## config.mk

```make
export PLATFORM = ihp-sg13g2
export DESIGN_NAME = map_rom_arbiter
export DESIGN_NICKNAME = d
export VERILOG_FILES = /design/src/rtl/map_pkg.sv /design/src/rtl/map_tag_pipe.sv /design/src/rtl/map_rom_arbiter.sv
export SDC_FILE = /design/constraint.sdc
export NUM_CORES = 1
export LEC_CHECK = 0
export BUFFER_PORTS_ARGS = -buffer_cell sg13g2_buf_2
export CAP_MARGIN = 20
export CORE_ASPECT_RATIO = 0.5
export CORE_UTILIZATION = 45
export DETAILED_ROUTE_END_ITERATION = 10
export GPL_TIMING_DRIVEN = 0
export PLACE_DENSITY = 0.75
export SLEW_MARGIN = 10
export SYNTH_ARGS = -nofsm -noshare
export SYNTH_HDL_FRONTEND = slang
export SYNTH_SLANG_ARGS = --single-unit
```

## constraint.sdc

```tcl
create_clock -name clk -period 1 [get_ports clk]
set_input_delay 0.05 -clock clk [delete_from_list [all_inputs] [get_ports clk]]
set_output_delay 0.05 -clock clk [all_outputs]
set_load 0.01 [all_outputs]
```

## src/rtl/map_pkg.sv

```systemverilog
// Shared map-ROM definitions: map geometry, owner tags for returning read data,
// and the probe wait-counter step used for starvation tracking.
package map_pkg;

    localparam int MAP_ADDR_W = 12;
    localparam int MAP_W      = 70;
    localparam int MAP_H      = 50;
    localparam int WAIT_W     = 10;

    typedef enum logic [1:0] {
        TAG_NONE = 2'd0,
        TAG_DISP = 2'd1,
        TAG_P0   = 2'd2,
        TAG_P1   = 2'd3
    } owner_tag_t;

    // Wait counter clears whenever the probe is idle or served, and saturates.
    function automatic logic [WAIT_W-1:0] wait_next(
        input logic [WAIT_W-1:0] cnt,
        input logic              req,
        input logic              granted
    );
        if (!req || granted) begin
            return '0;
        end
        if (cnt == {WAIT_W{1'b1}}) begin
            return cnt;
        end
        return cnt + {{(WAIT_W-1){1'b0}}, 1'b1};
    endfunction

endpackage

```

## src/rtl/map_tag_pipe.sv

```systemverilog
// Owner-tag delay line matching the ROM read latency; clear empties all stages
// so reads issued before a reset never return.
module map_tag_pipe
    import map_pkg::*;
#(
    parameter int DEPTH = 1
) (
    input  logic       clk,
    input  logic       rst_n,
    input  owner_tag_t tag_in,
    output owner_tag_t tag_out
);

    owner_tag_t stage [DEPTH];

    always_ff @(posedge clk or negedge rst_n) begin
        if (!rst_n) begin
            for (int i = 0; i < DEPTH; i++) begin
                stage[i] <= TAG_NONE;
            end
        end else begin
            stage[0] <= tag_in;
            for (int i = 1; i < DEPTH; i++) begin
                stage[i] <= stage[i-1];
            end
        end
    end

    assign tag_out = stage[DEPTH-1];

endmodule

```

## src/rtl/map_rom_arbiter.sv

```systemverilog
// Shares the single map ROM port between the display path (active video) and
// two round-robin probe requesters (blanking), routing read data back by tag.
module map_rom_arbiter
    import map_pkg::*;
#(
    parameter int                ADDR_W     = MAP_ADDR_W,
    parameter int                DATA_W     = 8,
    parameter int                RD_LAT     = 1,
    parameter logic [WAIT_W-1:0] STARVE_LIM = 10'd1023
) (
    input  logic              clk,
    input  logic              reset_n,
    input  logic              blank,
    input  logic [ADDR_W-1:0] disp_addr,
    output logic [DATA_W-1:0] disp_data,
    output logic              disp_valid,
    input  logic              p0_req,
    input  logic [ADDR_W-1:0] p0_addr,
    output logic              p0_ack,
    output logic [DATA_W-1:0] p0_rdata,
    output logic              p0_rvalid,
    input  logic              p1_req,
    input  logic [ADDR_W-1:0] p1_addr,
    output logic              p1_ack,
    output logic [DATA_W-1:0] p1_rdata,
    output logic              p1_rvalid,
    output logic [ADDR_W-1:0] rom_addr,
    input  logic [DATA_W-1:0] rom_data,
    output logic [1:0]        starved
);

    logic              elig0;
    logic              elig1;
    logic              grant0;
    logic              grant1;
    logic              rr_ptr;      // 0 = P0 wins a tie, 1 = P1 wins a tie
    owner_tag_t        issue_next;
    owner_tag_t        issue_tag;
    owner_tag_t        ret_tag;
    logic [WAIT_W-1:0] wait0;
    logic [WAIT_W-1:0] wait1;
    logic [WAIT_W-1:0] wait0_next;
    logic [WAIT_W-1:0] wait1_next;

    // A probe in its ack cycle is not eligible, so one requester gets at most every other slot.
    assign elig0 = p0_req && !p0_ack;
    assign elig1 = p1_req && !p1_ack;

    always_comb begin
        grant0     = 1'b0;
        grant1     = 1'b0;
        issue_next = TAG_NONE;
        if (!blank) begin
            issue_next = TAG_DISP;
        end else begin
            if (elig0 && elig1) begin
                grant0 = !rr_ptr;
                grant1 = rr_ptr;
            end else begin
                grant0 = elig0;
                grant1 = elig1;
            end
            if (grant0) begin
                issue_next = TAG_P0;
            end else if (grant1) begin
                issue_next = TAG_P1;
            end
        end
    end

    assign wait0_next = wait_next(wait0, p0_req, grant0);
    assign wait1_next = wait_next(wait1, p1_req, grant1);

    always_ff @(posedge clk or negedge reset_n) begin
        if (!reset_n) begin
            rom_addr  <= '0;
            p0_ack    <= 1'b0;
            p1_ack    <= 1'b0;
            rr_ptr    <= 1'b0;
            issue_tag <= TAG_NONE;
        end else begin
            p0_ack    <= grant0;
            p1_ack    <= grant1;
            issue_tag <= issue_next;
            if (!blank) begin
                rom_addr <= disp_addr;
            end else if (grant0) begin
                rom_addr <= p0_addr;
            end else if (grant1) begin
                rom_addr <= p1_addr;
            end
            if (grant0) begin
                rr_ptr <= 1'b1;
            end else if (grant1) begin
                rr_ptr <= 1'b0;
            end
        end
    end

    // issue_tag is aligned with rom_addr; the pipe adds the ROM's own latency.
    map_tag_pipe #(
        .DEPTH (RD_LAT)
    ) u_tag_pipe (
        .clk     (clk),
        .rst_n   (reset_n),
        .tag_in  (issue_tag),
        .tag_out (ret_tag)
    );

    always_ff @(posedge clk or negedge reset_n) begin
        if (!reset_n) begin
            disp_data  <= '0;
            disp_valid <= 1'b0;
            p0_rdata   <= '0;
            p0_rvalid  <= 1'b0;
            p1_rdata   <= '0;
            p1_rvalid  <= 1'b0;
        end else begin
            disp_valid <= (ret_tag == TAG_DISP);
            p0_rvalid  <= (ret_tag == TAG_P0);
            p1_rvalid  <= (ret_tag == TAG_P1);
            if (ret_tag == TAG_DISP) begin
                disp_data <= rom_data;
            end
            if (ret_tag == TAG_P0) begin
                p0_rdata <= rom_data;
            end
            if (ret_tag == TAG_P1) begin
                p1_rdata <= rom_data;
            end
        end
    end

    always_ff @(posedge clk or negedge reset_n) begin
        if (!reset_n) begin
            wait0   <= '0;
            wait1   <= '0;
            starved <= 2'b00;
        end else begin
            wait0      <= wait0_next;
            wait1      <= wait1_next;
            starved[0] <= starved[0] | (wait0_next >= STARVE_LIM);
            starved[1] <= starved[1] | (wait1_next >= STARVE_LIM);
        end
    end

endmodule

```

# Word level (Yosys, flattened, before mapping)
# Cells that the tools add are included.
# totals
ff_bits	68
in_bits	49
out_inout_bits	43
elab_cells	66
# op_classes
addsub	2
magnitude_cmp	2
eq_ne	6
muxes	28
bitwise_logic	2
reduce_logical	11
# ops
operator	n
$mux 10	8
$mux 12	3
$add 10x1->10 const B	2
$eq 10x10->1 const B	2
$ge 10x10->1 const B	2
$mux 1	14
$mux 2	3
$logic_not 1->1	5
$eq 2x2->1 const B	2
$logic_and 1x1->1	3
$ne 3x1->1 const B	1
$eq 2x1->1 const B	1
$logic_or 1x1->1	2
$or 1x1->1	2
$reduce_bool 2->1	1

# Logic depth before layout (Yosys ltp)
# Gate-level depths: netlist of run 1.
# depth
depth_word	13
mapped_depth	6
mapped_depth_nobuf	4

# Cells and area by module
# A second synthesis of run 1 with hierarchy kept.
# hier_totals
cells_unflattened	294
hier_area_um2	5590.2
# by_module_without_submodules
mod	instances	cells_per_inst	area_per_inst_um2	seq_area_each_um2
map_rom_arbiter	1	292	5492.2	3233.3
map_tag_pipe	1	2	98.0	98.0

# Worst setup path after synthesis of run 1
# Ideal clock, no wire load.
# synth_timing
path_type	register to register
startpoint	register wait1[1]
endpoint	register wait1[8]
setup_ps	122
arrival_time_ps	805
t_required_ps	878
setup_slack_ps	74
stages_incl_launch_ff	6
path_buffers	1
synth_period_minus_slack_ps	926
cell_sequence	dfrbpq_1 -> and4_1 -> buf_8 -> and3_2 -> and4_1 -> nor3_1
# synth_via
elab_chain_cells	5
elab_cells_between_ends	7
classes_between	add/sub (1); eq/ne (1); mux (5)
# synth_rtl
element	line_no	source
start: declaration	map_rom_arbiter.sv:41	logic [WAIT_W-1:0] wait1;
start signal: assignment	map_rom_arbiter.sv:141	wait1 <= wait1_next;
parallel branches: the longest is 3 deep, another holds $add 10x1->10	n/a	
$mux 10 (*)	map_pkg.sv:29	return cnt + {{(WAIT_W-1){1'b0}}, 1'b1};
$mux 10 (*)	map_pkg.sv:26	if (cnt == {WAIT_W{1'b1}}) begin
named net wait1_next[8]	map_rom_arbiter.sv:43	logic [WAIT_W-1:0] wait1_next;
# Mark *: on every way through the listed nets, which the timed path passes. The select of a mux whose other input is x is not followed.
# A chain may end at the register's enable or synchronous reset.

# Worst setup path in the final report of run 1
# layout_timing
startpoint	register p0_ack
endpoint	register issue_tag[1]
# layout_via
elab_chain_cells	8
elab_cells_between_ends	10
classes_between	mux (7); reduce/logical (3)
# layout_rtl
element	line_no	source
start: declaration	map_rom_arbiter.sv:19	output logic p0_ack,
start signal: assignment	map_rom_arbiter.sv:82	p0_ack <= grant0;
$logic_not 1->1 (*)	map_rom_arbiter.sv:46	assign elig0 = p0_req && !p0_ack;
$logic_and 1x1->1 (*)	map_rom_arbiter.sv:46	
$logic_and 1x1->1	map_rom_arbiter.sv:56	if (elig0 && elig1) begin
$mux 1	map_rom_arbiter.sv:56	
$mux 1	map_rom_arbiter.sv:53	if (!blank) begin
$mux 2	map_rom_arbiter.sv:65	end else if (grant1) begin
$mux 2 (*)	map_rom_arbiter.sv:63	if (grant0) begin
$mux 2 (*)	map_rom_arbiter.sv:53	
named net issue_next[1]	map_rom_arbiter.sv:37	owner_tag_t issue_next;
end signal: assignment	map_rom_arbiter.sv:84	issue_tag <= issue_next;
end: declaration	map_rom_arbiter.sv:38	owner_tag_t issue_tag;
# The timed path passes the listed nets; every way through them passes the cells marked *. The select of a mux whose other input is x is not followed.

==> results of run 1 <==
==> cell usage in the layout, fill, tap and decap left out, types with 3 or more instances in the layout <==
master,n
buf_4,5
a21oi_1,14
nand4_1,14
buf_16,17
buf_8,5
mux2_1,25
dfrbpq_1,59
nand2b_1,3
dfrbpq_2,9
buf_1,48
inv_1,34
or2_1,15
a21o_1,5
nand3_1,22
nor3_1,10
o21ai_1,17
nor2_2,7
nand2_1,19
nor2b_1,5
dlygate4sd3_1,22
nor2_1,17
buf_2,100
and4_1,6
==> metal layers <==
layer,routed length [um],GRT usage,vias up
Metal2,6990,0.208,1300
Metal4,444,0.00105,0
Metal5,0,0,-
Metal3,5370,0.118,98
Metal1,-,-,1460
==> kinds of logic after synthesis <==
kind of cell | synth area share
AO/OA/AOI/OAI | 0.0645
XOR/XNOR | 0.00516
buffers and inverters | 0.0471
flip-flops | 0.592
multiplexers | 0.0807
AND/OR/NAND/NOR | 0.210
==> worst paths after layout <==
kind | to | from | cells after the start
max | issue_tag[1]$_DFF_PN0_ | p0_ack$_DFF_PN0_ | 9
max in group asynchronous | u_tag_pipe.tag_out[1]$_DFF_PN0_ | reset_n | 4
max reg2reg | issue_tag[1]$_DFF_PN0_ | p0_ack$_DFF_PN0_ | 9
min reg2reg | u_tag_pipe.tag_out[0]$_DFF_PN0_ | issue_tag[0]$_DFF_PN0_ | 0
min | rom_addr[9]$_DFFE_PN0P_ | disp_addr[9] | 4
min in group asynchronous | p1_rdata[2]$_DFFE_PN0P_ | reset_n | 2
==> state kept, by name (all words and copies together) (netlist names) <==
| register | flops |
|---|---|
| issue_tag | 2 |
| disp_data | 8 |
| rom_addr | 12 |
| p0_rdata | 8 |
| p0_ack | 1 |
| starved | 2 |
| p1_ack | 1 |
| u_tag_pipe.tag_out | 2 |
| disp_valid | 1 |
| p0_rvalid | 1 |
| p1_rdata | 8 |
| rr_ptr | 1 |
| wait1 | 10 |
| p1_rvalid | 1 |
| wait0 | 10 |
==> through the flow <==
stage          utilization  worst slack (ns)  std cells  hold WS (ns)  setup TNS (ns)
6_report             0.687           -0.0107        493        0.0481         -0.0160
5_1_grt              0.687           -0.0544        493        0.0373          -0.244
4_1_cts              0.668           0.00328        480        0.0332               0
2_1_floorplan            -            0.0736        299         0.147               0
3_5_place_dp         0.557            -0.114        415         0.187           -1.80
3_3_place_gp         0.542           -0.0880        390         0.185           -4.54
==> cell type report <==
cell class / count / share of cell area
multi-input cells: 194 / 0.253
inverters: 22 / 0.0146
plain buffers: 14 / 0.0195
clock buffers: 17 / 0.0916
repair buffers: 166 / 0.204
flip-flops and latches: 68 / 0.409
clock inverters: 12 / 0.00799
==> critical path, cell delays in order, from the launching register on <==
cell      delay, ns
dfrbpq_2       0.20
nand2b_2       0.14
buf_1          0.08
buf_1          0.06
buf_1          0.06
buf_1          0.07
buf_1          0.06
buf_1          0.07
buf_2          0.08
a21oi_2        0.05
==> where the power goes <==
group	switching [mW]	total, mW	internal [mW]
sequential	0.124	4.19	4.06
clock	0.961	3.39	2.42
combinational	0.421	0.946	0.525
total	1.51	8.52	7.01
==> repair_timing <==
action / in CTS / in global routing
endpoints found under the hold margin: 38 / 0
pin swaps: 4 / 18
gates cloned: 0 / 0
resized for setup: 14 / 27
setup buffers: 14 / 14
hold buffers: 22 / 0
setup endpoints to repair: 33 / 47
==> flow_metrics.env, run 1 <==
export IMPL_status="finished, violations left"
export IMPL_violations="max-fanout violations, negative setup slack"
export IMPL_cts_tree="done"
export IMPL_fin_area_um2=8180
export IMPL_multi_input_area_um2=2070
export IMPL_setup_viol=2
export IMPL_grt_setup_unrepaired="true"
export IMPL_fillers=504
export IMPL_drt_total_wl_um=12800
export IMPL_ys_warn_count=1
export IMPL_avgSynthCellArea_um2=18.8
export IMPL_grt_pass1_vias=2928
export IMPL_slew_headroom=0.906
export IMPL_port_buffers=91
export IMPL_pin_count=92
export IMPL_synth_area_top_cells="dfrbpq_1, mux2_1, nand3_1"
export IMPL_yosysMostFrequentCell="dfrbpq_1"
export IMPL_antenna_found_initial=0
export IMPL_leakage_nw=314
export IMPL_num_rows=20
export IMPL_synthCells=299
export IMPL_numClockSinks=68
export IMPL_rrSetupSlack_ns=-0.01
export IMPL_max_slew_worst_pin_slew_ns=0.236
export IMPL_drv_slew=0
export IMPL_globalRouteOverflowTotal=0
export IMPL_drive_above_1_share=0.304
export IMPL_setup_slack_ns=-0.0107
export IMPL_areaGrowthSynthToFinish_pct=45.5
export IMPL_die_x_um=193
export IMPL_endpoint_kind="flip-flop"
export IMPL_clockBufferDepth=2
export IMPL_synth_common_cells="dfrbpq_1, mux2_1, inv_1, nand3_1, nor2_1"
export IMPL_cts_buffers=17
export IMPL_arrival_ns=1.18
export IMPL_start_util=0.472
export IMPL_die_area_um2=22000
export IMPL_taps=0
export IMPL_synth_top_area_share=0.592
export IMPL_ys_types=27
export IMPL_drt_iter0_markers=222
export IMPL_clk_latency_ns=0.29
export IMPL_grt_usage=0.0788
export IMPL_h_tree_depth=4
export IMPL_grt_max_degree=17
export IMPL_root_buffer="buf_8"
export IMPL_viasPerCell=5.80
export IMPL_dp_hpwl_um=9270
export IMPL_fmax_mhz=989
export IMPL_fin_skew_ns=0.00501
export IMPL_syn_cell_area_um2=5620
export IMPL_fin_crit_sh=1.01
export IMPL_cp_start_kind="flip-flop"
export IMPL_syn_nets=348
export IMPL_maxCapViolCount=0
export IMPL_core_area_um2=11900
export IMPL_crit_type="reg2reg"
export IMPL_ys_seq_elements=68
export IMPL_first_pass_iters=4
export IMPL_drc=0
export IMPL_grt_pass1_wl_um=19300
export IMPL_hold_path_class="in2reg"
export IMPL_hold_viol_final=0
export IMPL_power_density_nw_per_um2=1040
export IMPL_ir_drop_mv=35.2
export IMPL_vias=2858
export IMPL_drv_fanout=1
export IMPL_cp_max_fo=4
export IMPL_path_clk_slew_ns=0.03
export IMPL_cp_data_required_time_ns=1.17
export IMPL_wl_per_cell_um=26.0
export IMPL_yosys_area_top_type="dfrbpq_1"
export IMPL_regArea_um2=3350
export IMPL_fin_total_pwr_mw=8.52
export IMPL_antenna_cells=0
export IMPL_synth_seq_area_share=0.592
export IMPL_place_area_um2=6630
export IMPL_ys_flop_type="dfrbpq_1"
export IMPL_gp_congestion=0.557
export IMPL_period_needed_ns=1.01
export IMPL_ant_nets=0
export IMPL_nNetsFinal=532
export IMPL_fp_dieH_um=114
Note: power is estimated with default switching activity, not from simulation.
==> run 2: changes to the inputs <==
--- a/config.mk
+++ b/config.mk
@@ -12,6 +12,7 @@
 export DETAILED_ROUTE_END_ITERATION = 10
 export GPL_TIMING_DRIVEN = 0
 export PLACE_DENSITY = 0.75
+export RECOVER_POWER = 100
 export SLEW_MARGIN = 10
 export SYNTH_ARGS = -nofsm -noshare
 export SYNTH_HDL_FRONTEND = slang
==> run 2 against run 1 <==
  * The flow still finishes with violations (max-fanout violations, negative setup slack)
  * Sequential share of layout area rose by 0.40 points
  * Via count is 0.31% lower
  * Maximum frequency rose by 0.74%
  * Critical path depth down 2
  * Clock power about the same
  * Clock skew about the same
  * Wire length is 0.90% lower
  * First-iteration DRC count grew 1.4%
  * Utilization down 0.67 points
  * Count of clock-buffer cells in the layout unchanged
  * Combinational power down 6.6%
  * Die area stayed put
  * Largest power group unchanged
  * Highest routed layer unchanged
==> flow_metrics.env, run 2 (same netlist as run 1, synthesis figures left out) <==
export IMPL_cp_top_family="buffers and inverters"
export IMPL_final_cells=493
export IMPL_core_area_um2=11900
export IMPL_crit_type="reg2reg"
export IMPL_grt_pass1_wl_um=19300
export IMPL_utilization=0.680
export IMPL_leakage_nw=315
export IMPL_crit_end="wait0[5]$_DFF_PN0_"
export IMPL_wl_per_cell_um=25.7
export IMPL_globalRouteOverflowTotal=0
export IMPL_seqPwrFrac=0.495
export IMPL_power_frac_comb=0.105
export IMPL_hold_path_class="in2reg"
export IMPL_maxCapViolCount=0
export IMPL_worstReg2RegEnd="wait0[5]$_DFF_PN0_"
export IMPL_cts_tree="done"
export IMPL_areaGrowthSynthToFinish_pct=44.0
export IMPL_cp_start_kind="flip-flop"
export IMPL_dp_hpwl_um=9270
export IMPL_period_needed_ns=1.00
export IMPL_fin_crit_sh=1.00
export IMPL_fin_skew_ns=0.00488
export IMPL_top_usage_layer="Metal2"
export IMPL_root_buffer="buf_8"
export IMPL_fin_total_pwr_mw=8.45
export IMPL_cp_max_fo=8
export IMPL_h_tree_depth=4
export IMPL_regMostFlops="rom_addr"
export IMPL_slowest_delay_ns=0.19
export IMPL_die_x_um=193
export IMPL_drt_iter0_markers=225
export IMPL_slew_headroom=0.907
export IMPL_reg_largest_list="rom_addr x12, wait0 x10, wait1 x10"
export IMPL_drt_total_wl_um=12700
export IMPL_antenna_cells=0
export IMPL_power_density_nw_per_um2=1040
export IMPL_clockPowerShare=0.400
export IMPL_cp_depth=7
export IMPL_min_path_cells=4
export IMPL_endpoint_kind="flip-flop"
export IMPL_netSwitchingFraction=0.177
export IMPL_hold_viol_final=0
export IMPL_clk_latency_ns=0.29
export IMPL_switchingPower_mw=1.49
export IMPL_vias=2849
export IMPL_crit_start="p1_ack$_DFF_PN0_"
export IMPL_pin_count=92
export IMPL_max_slew_worst_pin_slew_ns=0.232
export IMPL_grt_pass1_vias=2928
export IMPL_status="finished, violations left"
export IMPL_numClockSinks=68
export IMPL_fp_dieH_um=114
export IMPL_layout_common_cells="buf_1, dfrbpq_1, buf_2"
export IMPL_rr_worst_depth=7
export IMPL_p_int_mw=6.95
export IMPL_antenna_found_initial=0
export IMPL_cp_cell_sequence="nand3b_1, buf_2, a21o_1, buf_8, buf_16, or2_1, a21oi_2"
export IMPL_place_area_um2=6630
export IMPL_ant_nets=0
export IMPL_gp_congestion=0.557
export IMPL_port_buffers=91
export IMPL_layout_commonest_cell="buf_1"
export IMPL_cp_data_required_time_ns=1.17
export IMPL_viasPerCell=5.78
export IMPL_start_util=0.472
export IMPL_drive_above_1_share=0.215
export IMPL_path_buf_inv=3
export IMPL_grt_max_degree=17
export IMPL_grt_setup_unrepaired="true"
export IMPL_drc=0
export IMPL_drv_slew=0
export IMPL_slowest_stage="dfrbpq_2"
export IMPL_finalHoldWorstSlack_ns=0.0483
export IMPL_tns_ns=-0.00626
export IMPL_ir_drop_mv=35.1
export IMPL_num_rows=20
export IMPL_drv_fanout=1
export IMPL_path_clk_slew_ns=0.03
export IMPL_taps=0
export IMPL_clockBufferDepth=2
export IMPL_fmax_mhz=997
export IMPL_grtUsagemetal2=0.208
export IMPL_setup_slack_ns=-0.00327
export IMPL_cts_buffers=17
export IMPL_use_metal3=0.118
export IMPL_setup_viol=2
export IMPL_die_area_um2=22000
export IMPL_violations="max-fanout violations, negative setup slack"
export IMPL_place_inst=415
export IMPL_fin_area_um2=8100
export IMPL_first_pass_iters=4
export IMPL_arrival_ns=1.17
export IMPL_nNetsFinal=532
export IMPL_grt_usage=0.0788
export IMPL_largest_register_ffs=12
export IMPL_reg2reg_from="p1_ack$_DFF_PN0_"
export IMPL_pre_cts_slack_ns=-0.114
export IMPL_rrSetupSlack_ns=-0.003
export IMPL_gr_usage_metal4=0.00105
## run 2: cell count changes in the layout (fill, tap and decap cells not counted)
cell	change
buf_1	+44
buf_2	-44
## run 2: final cells by class
class / count / area (um2)
multi-input cells: 194 / 2070
clock inverters: 12 / 65.3
clock buffers: 17 / 749
fillers: 521 / 3800
flip-flops and latches: 68 / 3350
plain buffers: 14 / 160
repair buffers: 166 / 1590
inverters: 22 / 120
## run 2: routing by layer
layer / routed length (um) / vias to the layer above
Metal1: - / 1461
Metal2: 6980 / 1308
Metal3: 5310 / 80
Metal4: 401 / 0
Metal5: 0 / -
## run 2: tightest hold or removal path, delay by kind of cell
family,cells,cell delay [ns]
compound gates,1,0.06
buf+inv,1,0.05
simple gates,2,0.14
## run 2: repair_timing
item,4_1_cts,5_1_grt
hold buffers,22,0
setup buffers,14,14
gates resized for setup,14,27
pin swaps,4,18
hold endpoints to repair,38,0
endpoints found under the setup margin,33,47
## run 2: worst min path at each step
stage / endpoint / startpoint
2_1_floorplan: disp_data[0]$_DFFE_PN0P_ / reset_n
3_3_place_gp: u_tag_pipe.tag_out[0]$_DFF_PN0_ / issue_tag[0]$_DFF_PN0_
3_5_place_dp: u_tag_pipe.tag_out[1]$_DFF_PN0_ / issue_tag[1]$_DFF_PN0_
4_1_cts: rom_addr[6]$_DFFE_PN0P_ / disp_addr[6]
5_1_grt: rom_addr[6]$_DFFE_PN0P_ / disp_addr[6]
6_report: rom_addr[9]$_DFFE_PN0P_ / disp_addr[9]
## run 2: power by group through the flow
| stage | logic, mW | registers, mW | clock network [mW] |
|---|---|---|---|
| after detailed placement | 0.811 | 4.21 | 0 |
| after global placement | 0.760 | 4.19 | 0 |
| after global routing | 0.970 | 4.21 | 3.55 |
| after floorplan | 0.312 | 4.24 | 0 |
| final | 0.884 | 4.18 | 3.38 |
| after CTS | 0.900 | 4.18 | 3.42 |
==> run 3: changes to the inputs <==
--- a/config.mk
+++ b/config.mk
@@ -5,6 +5,7 @@
 export SDC_FILE = /design/constraint.sdc
 export NUM_CORES = 1
 export LEC_CHECK = 0
+export ABC_AREA = 1
 export BUFFER_PORTS_ARGS = -buffer_cell sg13g2_buf_2
 export CAP_MARGIN = 20
 export CORE_ASPECT_RATIO = 0.5
==> run 3 against run 2 <==
  * Critical path type unchanged
  * Wire length shrank 0.15%
  * Critical endpoint is now starved[0]$_DFF_PN0_
  * Worst setup slack got worse by 0.35 ns
  * Cell count grew 13%
  * The run still ends with max-fanout violations, negative setup slack unresolved
  * Clock skew increased by 0.00064 ns
==> flow_metrics.env, run 3 <==
export IMPL_layout_common_cells="buf_1, inv_1, buf_2"
export IMPL_max_slew_worst_pin_slew_ns=0.247
export IMPL_root_buffer="buf_8"
export IMPL_rr_worst_depth=12
export IMPL_fin_crit_sh=1.35
export IMPL_hold_end="rom_addr[0]$_DFFE_PN0P_"
export IMPL_fin_area_um2=8360
export IMPL_slew_headroom=0.901
export IMPL_taps=0
export IMPL_grt_pass1_wl_um=19100
export IMPL_vias=3000
export IMPL_ir_drop_mv=7.56
export IMPL_grt_pass1_vias=2891
export IMPL_cp_data_required_time_ns=1.17
export IMPL_violations="max-fanout violations, negative setup slack"
export IMPL_cp_max_fo=3
export IMPL_synth_seq_area_share=0.598
export IMPL_fmax_mhz=741
export IMPL_clk_latency_ns=0.29
export IMPL_place_area_um2=6560
export IMPL_drv_slew=0
export IMPL_setup_slack_ns=-0.350
export IMPL_rrSetupSlack_ns=-0.35
export IMPL_die_area_um2=21900
export IMPL_cts_buffers=17
export IMPL_grt_max_degree=17
export IMPL_pin_count=92
export IMPL_nNetsFinal=595
export IMPL_fp_dieH_um=114
export IMPL_avgSynthCellArea_um2=16.1
export IMPL_fin_skew_ns=0.00552
export IMPL_drt_iter0_markers=136
export IMPL_wl_metal4_um=435
export IMPL_reg2reg_from="wait0[2]$_DFF_PN0_"
export IMPL_min_path_cells=4
export IMPL_ys_seq_elements=68
export IMPL_first_pass_iters=4
export IMPL_die_x_um=192
export IMPL_start_util=0.469
export IMPL_slowest_stage="dfrbpq_2"
export IMPL_synth_common_cells="dfrbpq_1, inv_1, nand2_1"
export IMPL_syn_cell_area_um2=5570
export IMPL_h_tree_depth=4
export IMPL_cts_tree="done"
export IMPL_synthCells=346
export IMPL_grt_usage=0.0772
export IMPL_drc=0
export IMPL_hold_path_class="in2reg"
export IMPL_crit_type="reg2reg"
export IMPL_drive_above_1_share=0.265
export IMPL_areaGrowthSynthToFinish_pct=50.1
export IMPL_netSwitchingFraction=0.188
export IMPL_drv_fanout=1
export IMPL_cp_start_kind="flip-flop"
export IMPL_globalRouteOverflowTotal=0
export IMPL_yosys_area_top_type="dfrbpq_1"
export IMPL_wl_per_cell_um=22.7
export IMPL_antenna_cells=0
export IMPL_antenna_found_initial=0
export IMPL_power_frac_comb=0.106
export IMPL_ys_warn_count=1
export IMPL_worstReg2RegEnd="starved[0]$_DFF_PN0_"
export IMPL_clockPowerShare=0.401
export IMPL_regMostFlops="rom_addr"
export IMPL_fillers=529
export IMPL_viasPerCell=5.37
export IMPL_period_needed_ns=1.35
export IMPL_synth_top_area_share=0.598
export IMPL_grt_setup_unrepaired="true"
export IMPL_clockBufferDepth=2
export IMPL_arrival_ns=1.52
export IMPL_synth_area_top_cells="dfrbpq_1, inv_1, o21ai_1"
export IMPL_hp_start="p1_addr[0]"
export IMPL_p_int_mw=7.00
export IMPL_status="finished, violations left"
export IMPL_wl_metal2_um=7340
export IMPL_metal3_length_um=4880
export IMPL_core_area_um2=11900
export IMPL_num_rows=20
export IMPL_port_buffers=91
export IMPL_slowest_delay_ns=0.19
export IMPL_ant_nets=0
export IMPL_maxCapViolCount=0
export IMPL_numClockSinks=68
export IMPL_switchingPower_mw=1.62
export IMPL_power_density_nw_per_um2=1030
export IMPL_reg_largest_list="rom_addr x12, wait0 x10, wait1 x10"
export IMPL_leakage_nw=293
export IMPL_setup_viol=33
export IMPL_ys_types=22
export IMPL_gp_congestion=0.505
export IMPL_finalHoldWorstSlack_ns=0.0125
export IMPL_hold_viol_final=0
export IMPL_ys_flop_type="dfrbpq_1"
export IMPL_highest_layer="Metal5"
export IMPL_dp_hpwl_um=8410
export IMPL_largest_register_ffs=12
export IMPL_path_clk_slew_ns=0.03
export IMPL_endpoint_kind="flip-flop"
export IMPL_layout_commonest_cell="buf_1"
export IMPL_drt_total_wl_um=12700
export IMPL_syn_nets=395
export IMPL_seqPwrFrac=0.493
export IMPL_cp_cell_sequence="nand3_1, buf_2, nor2_2, nand3_1, nor2_2, nand4_1, buf_2, nand2_2, nand2_2, nor2_2, nand3_1, nand2_1"
-- run 3: worst max-delay path, delay by kind of cell (launching register included) --
kind,cells,cell delay [ns]
and+or+nand+nor,10,0.80
DFF,1,0.19
buffers and inverters,2,0.26
-- run 3: routing by layer --
metal   global-route usage  vias up
Metal1                   -     1574
Metal2               0.210     1339
Metal3               0.112       85
Metal4                   0        2
Metal5                   0        -
-- run 3: cell type report --
| cell class | count | area [um2] | share of cell area |
|---|---|---|---|
| Sequential cell | 68 | 3350 | 0.400 |
| Multi-Input combinational cell | 201 | 1960 | 0.234 |
| Timing Repair Buffer | 181 | 1720 | 0.206 |
| Clock buffer | 20 | 771 | 0.0923 |
| Inverter | 68 | 377 | 0.0451 |
| Buffer | 9 | 122 | 0.0145 |
| Clock inverter | 12 | 65.3 | 0.00781 |
-- run 3: repair_timing --
action,in CTS,in global routing
resized for setup,49,39
setup buffers,32,29
setup endpoints to repair,46,46
pin swaps,16,26
hold buffers,11,0
endpoints found under the hold margin,26,0
-- run 3: power groups by stage --
stage,Sequential [mW],Clock [mW],Combinational [mW]
detailed placement,4.27,0,0.822
global route,4.28,3.63,1.02
global placement,4.27,0,0.783
CTS,4.24,3.50,0.912
finish,4.25,3.46,0.916
floorplan,4.33,0,0.287
-- run 3: worst max-delay path by stage --
stage | startpoint | to | slack, ns | cells past startpoint
after global routing | wait0[2]$_DFF_PN0_ | starved[0]$_DFF_PN0_ | -0.48 | 12
after floorplan | wait0[1]$_DFF_PN0_ | starved[0]$_DFF_PN0_ | -0.24 | 8
after detailed placement | wait1[0]$_DFF_PN0_ | starved[1]$_DFF_PN0_ | -0.61 | 12
after CTS | wait1[0]$_DFF_PN0_ | starved[1]$_DFF_PN0_ | -0.34 | 13
final | wait0[2]$_DFF_PN0_ | starved[0]$_DFF_PN0_ | -0.35 | 12
after global placement | wait0[1]$_DFF_PN0_ | starved[0]$_DFF_PN0_ | -0.46 | 8
-- run 3: through the flow --
stage | util | setup TNS (ns) | worst slack (ns) | std cells | total power, mW
6_report | 0.704 | -5.25 | -0.350 | 559 | 8.62
5_1_grt | 0.704 | -7.64 | -0.483 | 559 | 8.93
4_1_cts | 0.676 | -4.08 | -0.341 | 533 | 8.65
2_1_floorplan | - | -1.65 | -0.238 | 346 | 4.61
3_3_place_gp | 0.540 | -15.41 | -0.464 | 437 | 5.05
3_5_place_dp | 0.553 | -10.03 | -0.609 | 458 | 5.09
-- run 3: kinds of logic after synthesis --
group,count (synthesis),share of synthesized area
buffers and inverters,77,0.0795
XOR/XNOR,8,0.0209
flip-flops,68,0.598
AND/OR/NAND/NOR,123,0.183
AO/OA/AOI/OAI,70,0.118
